===== src/rtl/alu_issue_ctrl.sv =====
// Single-outstanding issue sequencer between decode and the 32-bit ALU.
// Holds ALU operands for the op's class latency, then returns a tagged result.
module alu_issue_ctrl #(
  parameter int TAG_W   = 4,
  parameter int ALU_LAT = 2,
  parameter int MUL_LAT = 3,
  parameter int DIV_LAT = 34
) (
  input  logic             clk,
  input  logic             rst,
  input  logic             in_valid,
  output logic             in_ready,
  input  logic [31:0]      in_a,
  input  logic [31:0]      in_b,
  input  logic [4:0]       in_ctrl,
  input  logic [TAG_W-1:0] in_tag,
  output logic [31:0]      alu_a,
  output logic [31:0]      alu_b,
  output logic [4:0]       alu_ctrl,
  input  logic [31:0]      alu_y,
  input  logic             alu_cout,
  output logic             out_valid,
  input  logic             out_ready,
  output logic [31:0]      out_y,
  output logic             out_cout,
  output logic [TAG_W-1:0] out_tag,
  output logic             out_err,
  output logic             busy
);

  localparam int MAX_AM  = (ALU_LAT > MUL_LAT) ? ALU_LAT : MUL_LAT;
  localparam int MAX_LAT = (MAX_AM > DIV_LAT) ? MAX_AM : DIV_LAT;
  localparam int CNT_W   = $clog2(MAX_LAT) + 1;

  localparam logic [1:0] IDLE = 2'd0;
  localparam logic [1:0] EXEC = 2'd1;
  localparam logic [1:0] DONE = 2'd2;

  logic [1:0]       state;
  logic [CNT_W-1:0] cnt;
  logic [TAG_W-1:0] tag_q;
  logic             err_q;
  logic [CNT_W-1:0] lat_sel;
  logic             err_sel;
  logic             accept;

  // Class decode: illegal codes run at ALU latency and are flagged.
  always_comb begin
    lat_sel = CNT_W'(ALU_LAT);
    err_sel = 1'b0;
    case (in_ctrl)
      5'd0, 5'd1, 5'd4, 5'd5, 5'd6, 5'd7, 5'd16, 5'd21: ;
      5'd8, 5'd9, 5'd10, 5'd11:    lat_sel = CNT_W'(MUL_LAT);
      5'd12, 5'd13, 5'd14, 5'd15:  lat_sel = CNT_W'(DIV_LAT);
      default:                     err_sel = 1'b1;
    endcase
  end

  // Both handshakes are valid/ready: a transfer happens on a rising edge where
  // valid and ready are both high; ready may depend combinationally on out_ready.
  assign in_ready = !rst && ((state == IDLE) || ((state == DONE) && out_ready));
  assign accept   = in_valid && in_ready;
  assign busy     = (state != IDLE);

  always_ff @(posedge clk or posedge rst) begin
    if (rst) begin
      state     <= IDLE;
      cnt       <= '0;
      tag_q     <= '0;
      err_q     <= 1'b0;
      alu_a     <= '0;
      alu_b     <= '0;
      alu_ctrl  <= '0;
      out_valid <= 1'b0;
      out_y     <= '0;
      out_cout  <= 1'b0;
      out_tag   <= '0;
      out_err   <= 1'b0;
    end else begin
      // Operands change only here so the shifter and mult/div see stable inputs.
      if (accept) begin
        alu_a    <= in_a;
        alu_b    <= in_b;
        alu_ctrl <= in_ctrl;
        tag_q    <= in_tag;
        err_q    <= err_sel;
        cnt      <= lat_sel;
        state    <= EXEC;
      end
      case (state)
        IDLE: ;
        EXEC: begin
          if (cnt == CNT_W'(1)) begin
            out_y     <= err_q ? 32'd0 : alu_y;
            out_cout  <= err_q ? 1'b0 : alu_cout;
            out_tag   <= tag_q;
            out_err   <= err_q;
            out_valid <= 1'b1;
            state     <= DONE;
          end else begin
            cnt <= cnt - CNT_W'(1);
          end
        end
        DONE: begin
          if (out_ready) begin
            out_valid <= 1'b0;
            if (!accept) state <= IDLE;
          end
        end
        default: state <= IDLE;
      endcase
    end
  end

endmodule


===== config.mk =====
export PLATFORM = ihp-sg13g2
export DESIGN_NAME = alu_issue_ctrl
export DESIGN_NICKNAME = d
export VERILOG_FILES = /design/src/rtl/alu_issue_ctrl.sv
export SDC_FILE = /design/constraint.sdc
export NUM_CORES = 1
export LEC_CHECK = 0
export BUFFER_PORTS_ARGS = -buffer_cell sg13g2_buf_2
export CAP_MARGIN = 0
export CORE_MARGIN = 25
export CORE_UTILIZATION = 49
export DETAILED_ROUTE_END_ITERATION = 16
export GPL_ROUTABILITY_DRIVEN = 0
export PLACE_DENSITY = 0.82
export SETUP_SLACK_MARGIN = 0.02
export SLEW_MARGIN = 20
export SYNTH_ARGS = -nofsm -noshare
export SYNTH_HDL_FRONTEND = slang
export SYNTH_SLANG_ARGS = --single-unit

===== constraint.sdc =====
create_clock -name clk -period 2.7 [get_ports clk]
set_input_delay 0.135 -clock clk [delete_from_list [all_inputs] [get_ports clk]]
set_output_delay 0.135 -clock clk [all_outputs]
set_load 0.02 [all_outputs]

; Yosys cells after proc, flatten, opt, wreduce, memory -nomap -nowiden
; Cells that the tools add are included.
[word_totals]
ramBits = 0
rom_bits = 0
input_bits = 110
reg_bits = 122
wordCells = 62
latchBits = 0
out_inout_bits = 110
memories = 0
[classes]
multipliers = 0
n_mux = 15
bitwise_logic = 0
magnitude_cmp = 0
div_mod_pow = 0
addsub = 1
reduce_logical = 14
eq_ne = 20
n_shift = 0
[op_table]
columns = op, n
row1 = $eq 5x4->1 const B, 8
row2 = $mux 32, 1
row3 = $mux 7, 3
row4 = $eq 5x3->1 const B, 4
row5 = $reduce_or 16->1, 1
row6 = $pmux 6 s2, 1
row7 = $eq 5x5->1 const B, 2
row8 = $mux 2, 4
row9 = $reduce_or 4->1, 2
row10 = $eq 7x1->1 const B, 1
row11 = $sub 7x1->7 const B, 1
row12 = $pmux 2 s3, 1
row13 = $eq 5x1->1 const B, 1
row14 = $logic_not 5->1, 1
row15 = $mux 1, 4
row16 = $ne 2x2->1 const B, 2
row17 = $reduce_bool 2->1, 2
row18 = $logic_and 1x1->1, 3
row19 = $reduce_and 3->1, 1
row20 = $eq 2x1->1 const B, 1
row21 = $eq 2x2->1 const B, 1
row22 = $logic_not 2->1, 1
row23 = $pmux 1 s2, 1
row24 = $reduce_and 2->1, 1
row25 = other kinds (2), 2

; Logic depth before layout (Yosys ltp)
; Gate-level depths: netlist of run 1.
[logic_depth]
depth_word = 9
depth_mapped = 6
depth_no_buf = 4

; Least setup slack after synthesis of run 1
; OpenSTA, ideal clock, no wires.
[synth_path]
path_type = reg-to-reg
startpoint = reg state[1]
endpoint = reg alu_a[18]
setup_time_ps = 122
synth_period_minus_slack_ps = 940
setup_slack_ps = 1760
arrival_time_ps = 818
stages_incl_launch_ff = 6
path_buffers = 2
required_ps = 2578
path_cell_list = dfrbpq_1 nor2b_1 or4_1 buf_4 buf_2 mux2_1
[synth_via]
elab_chain_cells = 5
word_cells_on_any_way = 6
classes_between = 1 x eq/ne / 5 x reduce/logical
[synth_rtl]
columns = item, line_no
row1 = start: declaration, 39  ; logic [1:0] state;
row2 = start signal: assignment, 67  ; state <= IDLE;
row3 = start signal: assignment, 88  ; state <= EXEC;
row4 = start signal: assignment, 99  ; state <= DONE;
row5 = $eq 2x2->1, 61  ; assign in_ready = !rst && ((state == IDLE) || ((state == DONE) && out_ready));
row6 = $logic_and 1x1->1, 61
row7 = $logic_or 1x1->1 (*), 61
row8 = $logic_and 1x1->1 (*), 61
row9 = $logic_and 1x1->1 (*), 62  ; assign accept = in_valid && in_ready;
row10 = end signal: assignment, 82  ; alu_a <= in_a;
row11 = end: declaration, 17  ; output logic [31:0] alu_a,
; Mark *: on every way between the ends. The rest lies on a longest branch, timed or not.
; A chain may end at the register's enable or synchronous reset.

; Worst setup path after layout of run 1
[layout_path]
startpoint = reg state[1]
endpoint = reg alu_b[9]
[layout_via]
elab_chain_cells = 5
word_cells_on_any_way = 6
classes_between = 1 x eq/ne / 5 x reduce/logical
[layout_rtl]
columns = item, line_no
row1 = $eq 2x2->1, 61
row2 = $logic_and 1x1->1, 61
row3 = $logic_or 1x1->1 (*), 61
row4 = $logic_and 1x1->1 (*), 61
row5 = $logic_and 1x1->1 (*), 62
row6 = end signal: assignment, 83  ; alu_b <= in_b;
row7 = end: declaration, 18  ; output logic [31:0] alu_b,
; Marked as above.

==> reports/metrics.cfg, run 1 <==
[die]
die_x_um=184.9
nWellTaps=0
core_area_mm2=0.01778
fp.dieH_um=184.9
die_area_mm2=0.03417
io_pins=220
start_util=0.5011
fp-row-count=35

[yosys]
synth_nets=483
syn_inst=373
yosys.area.top_type=dfrbpq_1
synth_area_leaders=dfrbpq_1 67%, mux2_1 16%, nand2_1 5.5%
synth_cell_type_count=24
netlist.area_leader.share=0.6707
yosys_warnings=1
synth.cell_area_mm2=0.008911
syn_avg_cell_area_um2=23.89
synth_seq_cells=122
ys_seq_area_frac=0.6707
yosysMostFrequentCell=dfrbpq_1
ys.flop_type=dfrbpq_1
yosys-top-cells-count=122 x dfrbpq_1, 77 x mux2_1, 68 x nand2_1

[timing]
fanout_violations=1
hold_violations=0
max-slew-margin-rel=0.8089
fin_skew_ps=14.39
setup_viol=0
drv_slew=0
finalCritPeriodShare=0.6063
fmax_mhz=610.8
setup_tns_ps=0
rsz0062_at_grt=false
fin_crit_ps=1637
tightestPinTransition_ps=479.2
fin_hold_ws_ps=34.87

[outcome]
violations=fanout limit
status=complete, but fails checks

[power]
power_frac_comb=0.288
p_sw_frac=0.2754
p_sw_uw=2102
ir_drop_mv=14.67
p_leak_uw=0.4016
power.internal_uw=5528
power_density_mw_per_mm2=559.2
total_power_uw=7630
p_seq_frac=0.522
pwr-share-clk=0.190

[routing]
top_layer_used=Metal4
detail_route.wl_per_cell_um=34.02
totalWireLength_um=26640
viasPerCell=5.711
first_pass_iters=5
metal4_length_um=1050
dr_total_vias=4472
dr_wl_metal3_um=10070
drt_iter0_drc=278
wl_metal2_um=15520
postRouteAntennaNets=0
remaining_drc_errors=0

[worst_hold_path]
hold_class=input port to register
hold_end=cnt[4]
min-delay-start=in_valid
min_delay_path_depth=4

[clock_network]
ctsRootBufferMaster=buf_4
worstSkewPairLatency_ps=420
clock_sinks=122
cts_buffer_depth=3
postCtsSetupBuffers=0
htree_num_levels=5
tritoncts=done
ctsResizeCount=0
path_clk_slew_ps=50
cts_buffers=49

[worst_setup_path]
crit_top_cell=buf_1
worstSetupStartpoint=state[1]
critPathLaunchType=register
crit_fanout=8
critPathTopFamily=buffers and inverters
critPathKind=register to register
r2r_end=alu_b[9]
critPathSlowestCell=buf_1
endpoint_kind=register
required_ps=3000
rrSetupSlack_ps=1060
path_buf_inv=3
path_depth=6
cpPeakStageDelay_ps=250
crit_arrival_ps=1930
regToRegStartpoint=state[1]
reg2reg_depth=6
crit_chain=nor2b_1 > or4_1 > buf_1 > buf_1 > buf_1 > mux2_1

[layout]
area_growth_pct=53.15
diodes=0
final_cell_count_no_fill=783
fin_nets=889
drive_above_1_share=0.3436

[placed_design]
hpwl_um=17400
portBuffers=219
place_inst=619

[global_route]
grt_max_degree=17
grt_pass1_vias=4626
grt_use_total=0.1037
antenna_found_initial=0
grt_pass1_wl_um=38190
overflow=0

[job]
drv_cap=0

==> how the worst max path moves through the flow <==
stage,end,slack (ps)
finish,alu_b[9],1060
global route,alu_b[9],930
CTS,alu_b[11],1080
detailed placement,alu_b[11],1110
global placement,alu_b[9],1210
floorplan,alu_a[0],270
==> cell families (layout without fill, tap and decap cells) <==
logic type | after synthesis | count (layout) | share of synthesized area
flip-flops | 122 | 122 | 0.6707
multiplexers | 77 | 77 | 0.1568
AO/OA/AOI/OAI | 47 | 47 | 0.04846
XOR/XNOR | 2 | 2 | 0.003258
buffers and inverters | 28 | 438 | 0.03421
AND/OR/NAND/NOR | 97 | 97 | 0.08654
==> stage by stage <==
| step | worst slack [ps] | area (µm²) | utilization |
|---|---|---|---|
| finish | 1063 | 13650 | 0.7674 |
| global route | 929.5 | 13650 | 0.7674 |
| CTS | 1082 | 13650 | 0.7674 |
| detailed placement | 1112 | 10980 | 0.6173 |
| global placement | 1206 | 10980 | 0.6173 |
| floorplan | 268.3 | 8911 | - |
==> cell usage in the layout, fill, tap and decap left out <==
cell type      count
buf_1             47
nand3b_1           1
xor2_1             2
a21oi_1            4
buf_2            219
a21o_1             1
nand2_1           68
dlygate4sd3_1    109
or2_1              2
nand3_1            7
o21ai_1           41
nand2b_1           4
a22oi_1            1
nor3_1             2
nor2b_2            1
mux2_1            77
nor4_1             2
nand4_1            3
nor2b_1            2
or4_1              1
nor2_1             4
buf_4             33
inv_1             14
dfrbpq_1         122
buf_8             16
==> cell type report <==
class	count	area [µm²]
clock buffer	49	856.4
clock inverter	6	32.66
fill	640	4135
inverter	8	43.55
multi-input combinational	223	2629
sequential	122	5977
timing repair buffer	375	4108
==> power groups by stage <==
stage | clock (µW) | sequential (µW) | combinational [µW]
4_1_cts | 1440 | 3960 | 2160
2_1_floorplan | 0 | 4380 | 725
6_report | 1450 | 3980 | 2200
5_1_grt | 1550 | 4050 | 2360
3_3_place_gp | 0 | 3950 | 2020
3_5_place_dp | 0 | 3980 | 2070
==> per-layer routing <==
layer / global-route usage / vias up
Metal1: - / 2198
Metal2: 0.2903 / 2146
Metal3: 0.1375 / 128
Metal4: 0.005299 / 0
Metal5: 0 / -
==> worst reg2reg max path: cells and delay by family (launching register included) <==
family / cells / stage delay [ps]
buffers and inverters: 3 / 700
muxes: 1 / 250
DFF: 1 / 220
and+or+nand+nor: 2 / 350
==> flip-flops by register name, summed over array words and instances, names as in the netlist <==
signal / count
alu_a: 32
alu_b: 32
alu_ctrl: 5
cnt: 7
err_q: 1
out_cout: 1
out_err: 1
out_tag: 4
out_valid: 1
out_y: 32
state: 2
tag_q: 4
==> timing repair <==
action | 4_1_cts | 5_1_grt
endpoints found under the setup margin | 0 | 0
hold buffers | 109 | 0
endpoints found under the hold margin | 112 | 0
Power figures use the tool's default switching activity.
==> inputs of run 2 (changes only) <==
- ABC_AREA: not set -> 1
- PLACE_DENSITY: 0.82 -> 0.81
- clock period: 2.7 -> 1.7 ns (I/O delays scaled with it)
==> run 2 against run 1 <==
Synthesized area rose by 2.2%. Combinational power up 63%. First-iteration DRC count increased by 28%. Non-clock buffer count rose by 3. Highest routed layer unchanged. The flow still finishes with violations (fanout limit). Hold slack improved by 170 ps. Register-to-register slack got worse by 650 ps. Sequential share of layout area is 0.97 points lower. Sequential power is 60% higher. Via count is 3.4% higher. Critical path depth stayed put. Clock power rose by 58%. Global-route usage up 0.70 points. Largest cell class unchanged.
==> reports/metrics.cfg, run 2 <==
[outcome]
status=complete, but fails checks
violations=fanout limit

[routing]
drt_iter0_drc=356
remaining_drc_errors=0
detail_route.wl_per_cell_um=35.12
totalWireLength_um=28940
postRouteAntennaNets=0
viasPerCell=5.612
dr_total_vias=4624
first_pass_iters=4

[placed_design]
portBuffers=219
place_ws_ps=461.0
hpwl_um=18470

[worst_setup_path]
critPathLaunchType=register
critPathKind=register to register
crit_fanout=7
crit_arrival_ps=1590
rrSetupSlack_ps=420
endpoint_kind=register
crit_end=out_y[10]
r2r_end=out_y[10]
required_ps=2000
reg2reg_depth=6
regToRegStartpoint=cnt[3]
worstSetupStartpoint=cnt[3]

[yosys]
netlist.area_leader.share=0.6562
synth_area_leaders=dfrbpq_1 66%, mux2_1 13%, nand2_2 7.2%
syn_inst=408
yosysMostFrequentCell=dfrbpq_1
yosys-top-cells-count=122 x dfrbpq_1, 68 x nand2_1, 66 x mux2_1
yosys.area.top_type=dfrbpq_1
synth_seq_cells=122
synth.cell_area_mm2=0.009108
yosys_warnings=1
ys.flop_type=dfrbpq_1
ys_seq_area_frac=0.6562
synth_nets=518
syn_avg_cell_area_um2=22.32
synth_cell_type_count=22

[die]
nWellTaps=0
core_area_mm2=0.01797
fp-row-count=35
fp.dieH_um=186.3
start_util=0.5068
die_area_mm2=0.03472
io_pins=220
die_x_um=186.3

[clock_network]
ctsResizeCount=0
clock_sinks=122
cts_buffers=49
cts_buffer_depth=3
ctsRootBufferMaster=buf_4
htree_num_levels=5
path_clk_slew_ps=40
tritoncts=done
worstSkewPairLatency_ps=420

[timing]
fin_hold_ws_ps=204.1
tightestPinTransition_ps=354.7
fmax_mhz=778.9
setup_viol=0
fin_skew_ps=8.682
rsz0062_at_grt=false
finalCritPeriodShare=0.7553
max-slew-margin-rel=0.8586
drv_slew=0
setup_slack_ps=416.1
fin_crit_ps=1284
fanout_violations=1
setup_tns_ps=0
hold_violations=0

[global_route]
grt_pass1_vias=5026
antenna_found_initial=0
overflow=0
grt_use_total=0.1107
grt_pass1_wl_um=41220
grt_max_degree=17

[power]
power_frac_comb=0.293
power.internal_uw=8790
pwr-share-clk=0.187
p_sw_uw=3448
p_sw_frac=0.2817
p_seq_frac=0.520
power_density_mw_per_mm2=877.0
total_power_uw=12240
ir_drop_mv=8.139
p_leak_uw=0.4012

[worst_hold_path]
hold_class=input port to register

[layout]
seq_area_mm2=0.005977
diodes=0
multiInputGateArea_mm2=0.002807
top_regs=alu_a: 32 flops, alu_b: 32 flops, out_y: 32 flops
final_common_cell=buf_2
fillers=640
final_util=0.7765
area_growth_pct=53.21
fin_nets=930
drive_above_1_share=0.4090
mostFrequentLayoutCells=222 x buf_2, 122 x dfrbpq_1, 109 x dlygate4sd3_1, 68 x nand2_1, 66 x mux2_1

[job]
drv_cap=0

run 2: per-stage QoR:
| step | std cells | area [µm²] |
|---|---|---|
| 6_report | 824 | 13950 |
| 5_1_grt | 824 | 13950 |
| 4_1_cts | 824 | 13950 |
| 3_5_place_dp | 660 | 11290 |
| 3_3_place_gp | 660 | 11290 |
| 2_1_floorplan | 408 | 9110 |
run 2: cell type report:
type	instances	area share
multi-input combinational	245	0.2011
clock inverter	6	0.002340
clock buffer	49	0.06137
timing repair buffer	378	0.2968
sequential	122	0.4283
inverter	24	0.01001
run 2: routing by layer:
layer	wire length [µm]	track usage	vias up
Metal4	1146	0.01198	0
Metal3	13080	0.1742	154
Metal1	-	-	2255
Metal2	14710	0.2681	2215
Metal5	0	0	-
run 2: worst min path at each step:
stage,startpoint,slack [ps],cells after the start,end
after detailed placement,alu_y[18],250,3,out_y[18]
after global routing,alu_y[0],180,4,out_y[0]
after floorplan,alu_y[0],180,2,out_y[0]
after global placement,alu_y[5],250,3,out_y[5]
after CTS,alu_y[24],190,4,out_y[24]
final,alu_y[8],200,4,out_y[8]
run 2: power groups by stage:
stage / Clock (µW) / Sequential (µW) / Combinational (µW)
finish: 2290 / 6360 / 3590
global route: 2450 / 6450 / 3850
CTS: 2270 / 6300 / 3520
detailed placement: 0 / 6300 / 3360
global placement: 0 / 6270 / 3270
floorplan: 0 / 6910 / 1190
run 2: cell families (layout without fill, tap and decap cells):
family / count (synthesis) / after routing / synth area share
buffers and inverters: 41 / 457 / 0.03566
xor gates and xnor gates: 1 / 1 / 0.001594
DFF: 122 / 122 / 0.6562
AOI/OAI and AO/OA: 22 / 22 / 0.02191
muxes: 66 / 66 / 0.1315
and+or+nand+nor: 156 / 156 / 0.1532
run 2: what timing repair did:
| action | in CTS | in global routing |
|---|---|---|
| endpoints found under the hold margin | 113 | 0 |
| hold buffers | 109 | 0 |
| setup buffers | 0 | 0 |
run 2: critical path, stage by stage, from the launching register on:
cell      delay, ps
dfrbpq_1        190
nor2_1          120
nand3_1         130
nor4_2          310
buf_1           270
nand2_2          90
nand2_2          40
==> inputs of run 3 (changes only) <==
- clock period: 1.7 -> 1.3 ns (I/O delays scaled with it)
==> run 3 against run 2 <==
Maximum frequency up 8.3%. Die area is the same. First-iteration DRC count shrank 28%. Highest routed layer unchanged. Largest cell class unchanged. Sequential cell count did not move. Routed wire length is 6.2% lower. Register-to-register slack got worse by 300 ps. Clock power is 29% higher. Power rose by 30%. Critical path type unchanged. Final area grew 0.44%. Hold slack got worse by 20 ps. Via count is 3.3% lower. Critical path depth up 2. The run still ends with fanout limit unresolved.
==> reports/metrics.cfg, run 3 (same netlist as run 2, synthesis figures left out) <==
[power]
power_density_mw_per_mm2=1132
p_leak_uw=0.4016
total_power_uw=15870
p_sw_frac=0.2746
ir_drop_mv=14.16
power_frac_comb=0.292
power.internal_uw=11510
p_sw_uw=4358
pwr-share-clk=0.186
p_seq_frac=0.522

[placed_design]
hpwl_um=17920
portBuffers=219
place_ws_ps=109.8

[worst_setup_path]
required_ps=1610
crit_chain=inv_4 > nor2_2 > inv_2 > nor4_2 > buf_8 > buf_1 > nand2_2 > nand2_2
reg2reg_depth=8
crit_fanout=8
endpoint_kind=register
rrSetupSlack_ps=110
crit_arrival_ps=1490
critPathKind=register to register
critPathTopFamily=buffers and inverters
regToRegStartpoint=state[0]
critPathSlowestCell=dfrbpq_1
crit_end=out_y[3]
worstSetupStartpoint=state[0]
r2r_end=out_y[3]
critPathLaunchType=register
path_buf_inv=4
crit_top_cell=nand2_2
path_depth=8
cpPeakStageDelay_ps=230

[clock_network]
tritoncts=done
ctsRootBufferMaster=buf_4
cts_buffer_depth=3
cts_buffers=49
ctsResizeCount=0
htree_num_levels=5
clock_sinks=122
path_clk_slew_ps=40
worstSkewPairLatency_ps=420

[die]
fp-row-count=35
fp.dieH_um=186.3
die_x_um=186.3
io_pins=220
start_util=0.5068
die_area_mm2=0.03472
nWellTaps=0
core_area_mm2=0.01797

[job]
drv_cap=0

[layout]
seq_area_mm2=0.005977
top_regs=alu_a: 32 flops, alu_b: 32 flops, out_y: 32 flops
multiInputGateArea_mm2=0.002807
area_growth_pct=53.88
final_util=0.7799
drive_above_1_share=0.4158
final_common_cell=buf_2
diodes=0
fillers=628
fin_nets=931
mostFrequentLayoutCells=224 x buf_2, 122 x dfrbpq_1, 109 x dlygate4sd3_1, 68 x nand2_1, 66 x mux2_1

[timing]
fmax_mhz=843.7
fanout_violations=1
tightestPinTransition_ps=251.9
setup_viol=0
setup_slack_ps=114.8
max-slew-margin-rel=0.8995
rsz0062_at_grt=false
fin_crit_ps=1185
fin_skew_ps=15.05
setup_tns_ps=0
hold_violations=0
finalCritPeriodShare=0.9117
drv_slew=0

[routing]
detail_route.wl_per_cell_um=32.89
remaining_drc_errors=0
drt_iter0_drc=256
first_pass_iters=4
viasPerCell=5.422
postRouteAntennaNets=0
dr_total_vias=4473
totalWireLength_um=27140

[global_route]
grt_use_total=0.1034
grt_pass1_wl_um=39020
overflow=0
grt_pass1_vias=4877
grt_max_degree=17
antenna_found_initial=0

[worst_hold_path]
min_delay_path_depth=4
hold_class=input port to register

[outcome]
violations=fanout limit
status=complete, but fails checks

[run 3: worst min path at each step]
stage,start,endpoint,slack [ps]
2_1_floorplan,alu_y[0],out_y[0],160
3_3_place_gp,alu_y[3],out_y[3],230
3_5_place_dp,alu_y[7],out_y[7],230
4_1_cts,alu_y[22],out_y[22],170
5_1_grt,alu_y[0],out_y[0],140
6_report,alu_y[5],out_y[5],180
[run 3: timing repair]
item                                    in CTS  in global routing
endpoints found under the setup margin       0                  4
hold buffers                               109                  0
setup buffers                                0                  1
hold endpoints to repair                   117                  0
[run 3: power groups by stage]
stage | clock [µW] | sequential, µW | combinational (µW)
after floorplan | 0 | 9030 | 1560
after global placement | 0 | 8220 | 4260
after detailed placement | 0 | 8240 | 4380
after CTS | 2960 | 8230 | 4550
after global routing | 3170 | 8420 | 4960
final | 2950 | 8280 | 4630
[run 3: layout make-up]
type                            instances  share of cell area
Sequential cell                       122              0.4264
Timing Repair Buffer                  379              0.2997
Clock buffer                           49             0.06110
Clock inverter                          6            0.002330
Inverter                               24             0.01023
Multi-Input combinational cell        245              0.2003
[run 3: worst reg2reg max path: stages (launching register included)]
cell and delay (ps):
dfrbpq_1 230, inv_4 40, nor2_2 100, inv_2 60
nor4_2 160, buf_8 130, buf_1 230, nand2_2 100
nand2_2 40
[run 3: stage by stage]
stage / instances / hold slack (ps) / instance area [µm²]
2_1_floorplan: 408 / 157.5 / 9114
6_report: 825 / 183.7 / 14020
4_1_cts: 824 / 166.6 / 14000
3_3_place_gp: 660 / 227.8 / 11330
5_1_grt: 825 / 143.3 / 14020
3_5_place_dp: 660 / 231.8 / 11330
[run 3: layer usage]
layer,wire length (µm),track usage,vias to the layer above
Metal5,0,0,-
Metal1,-,-,2258
Metal2,14280,0.2538,2130
Metal3,12270,0.1657,85
Metal4,579,0.004167,0
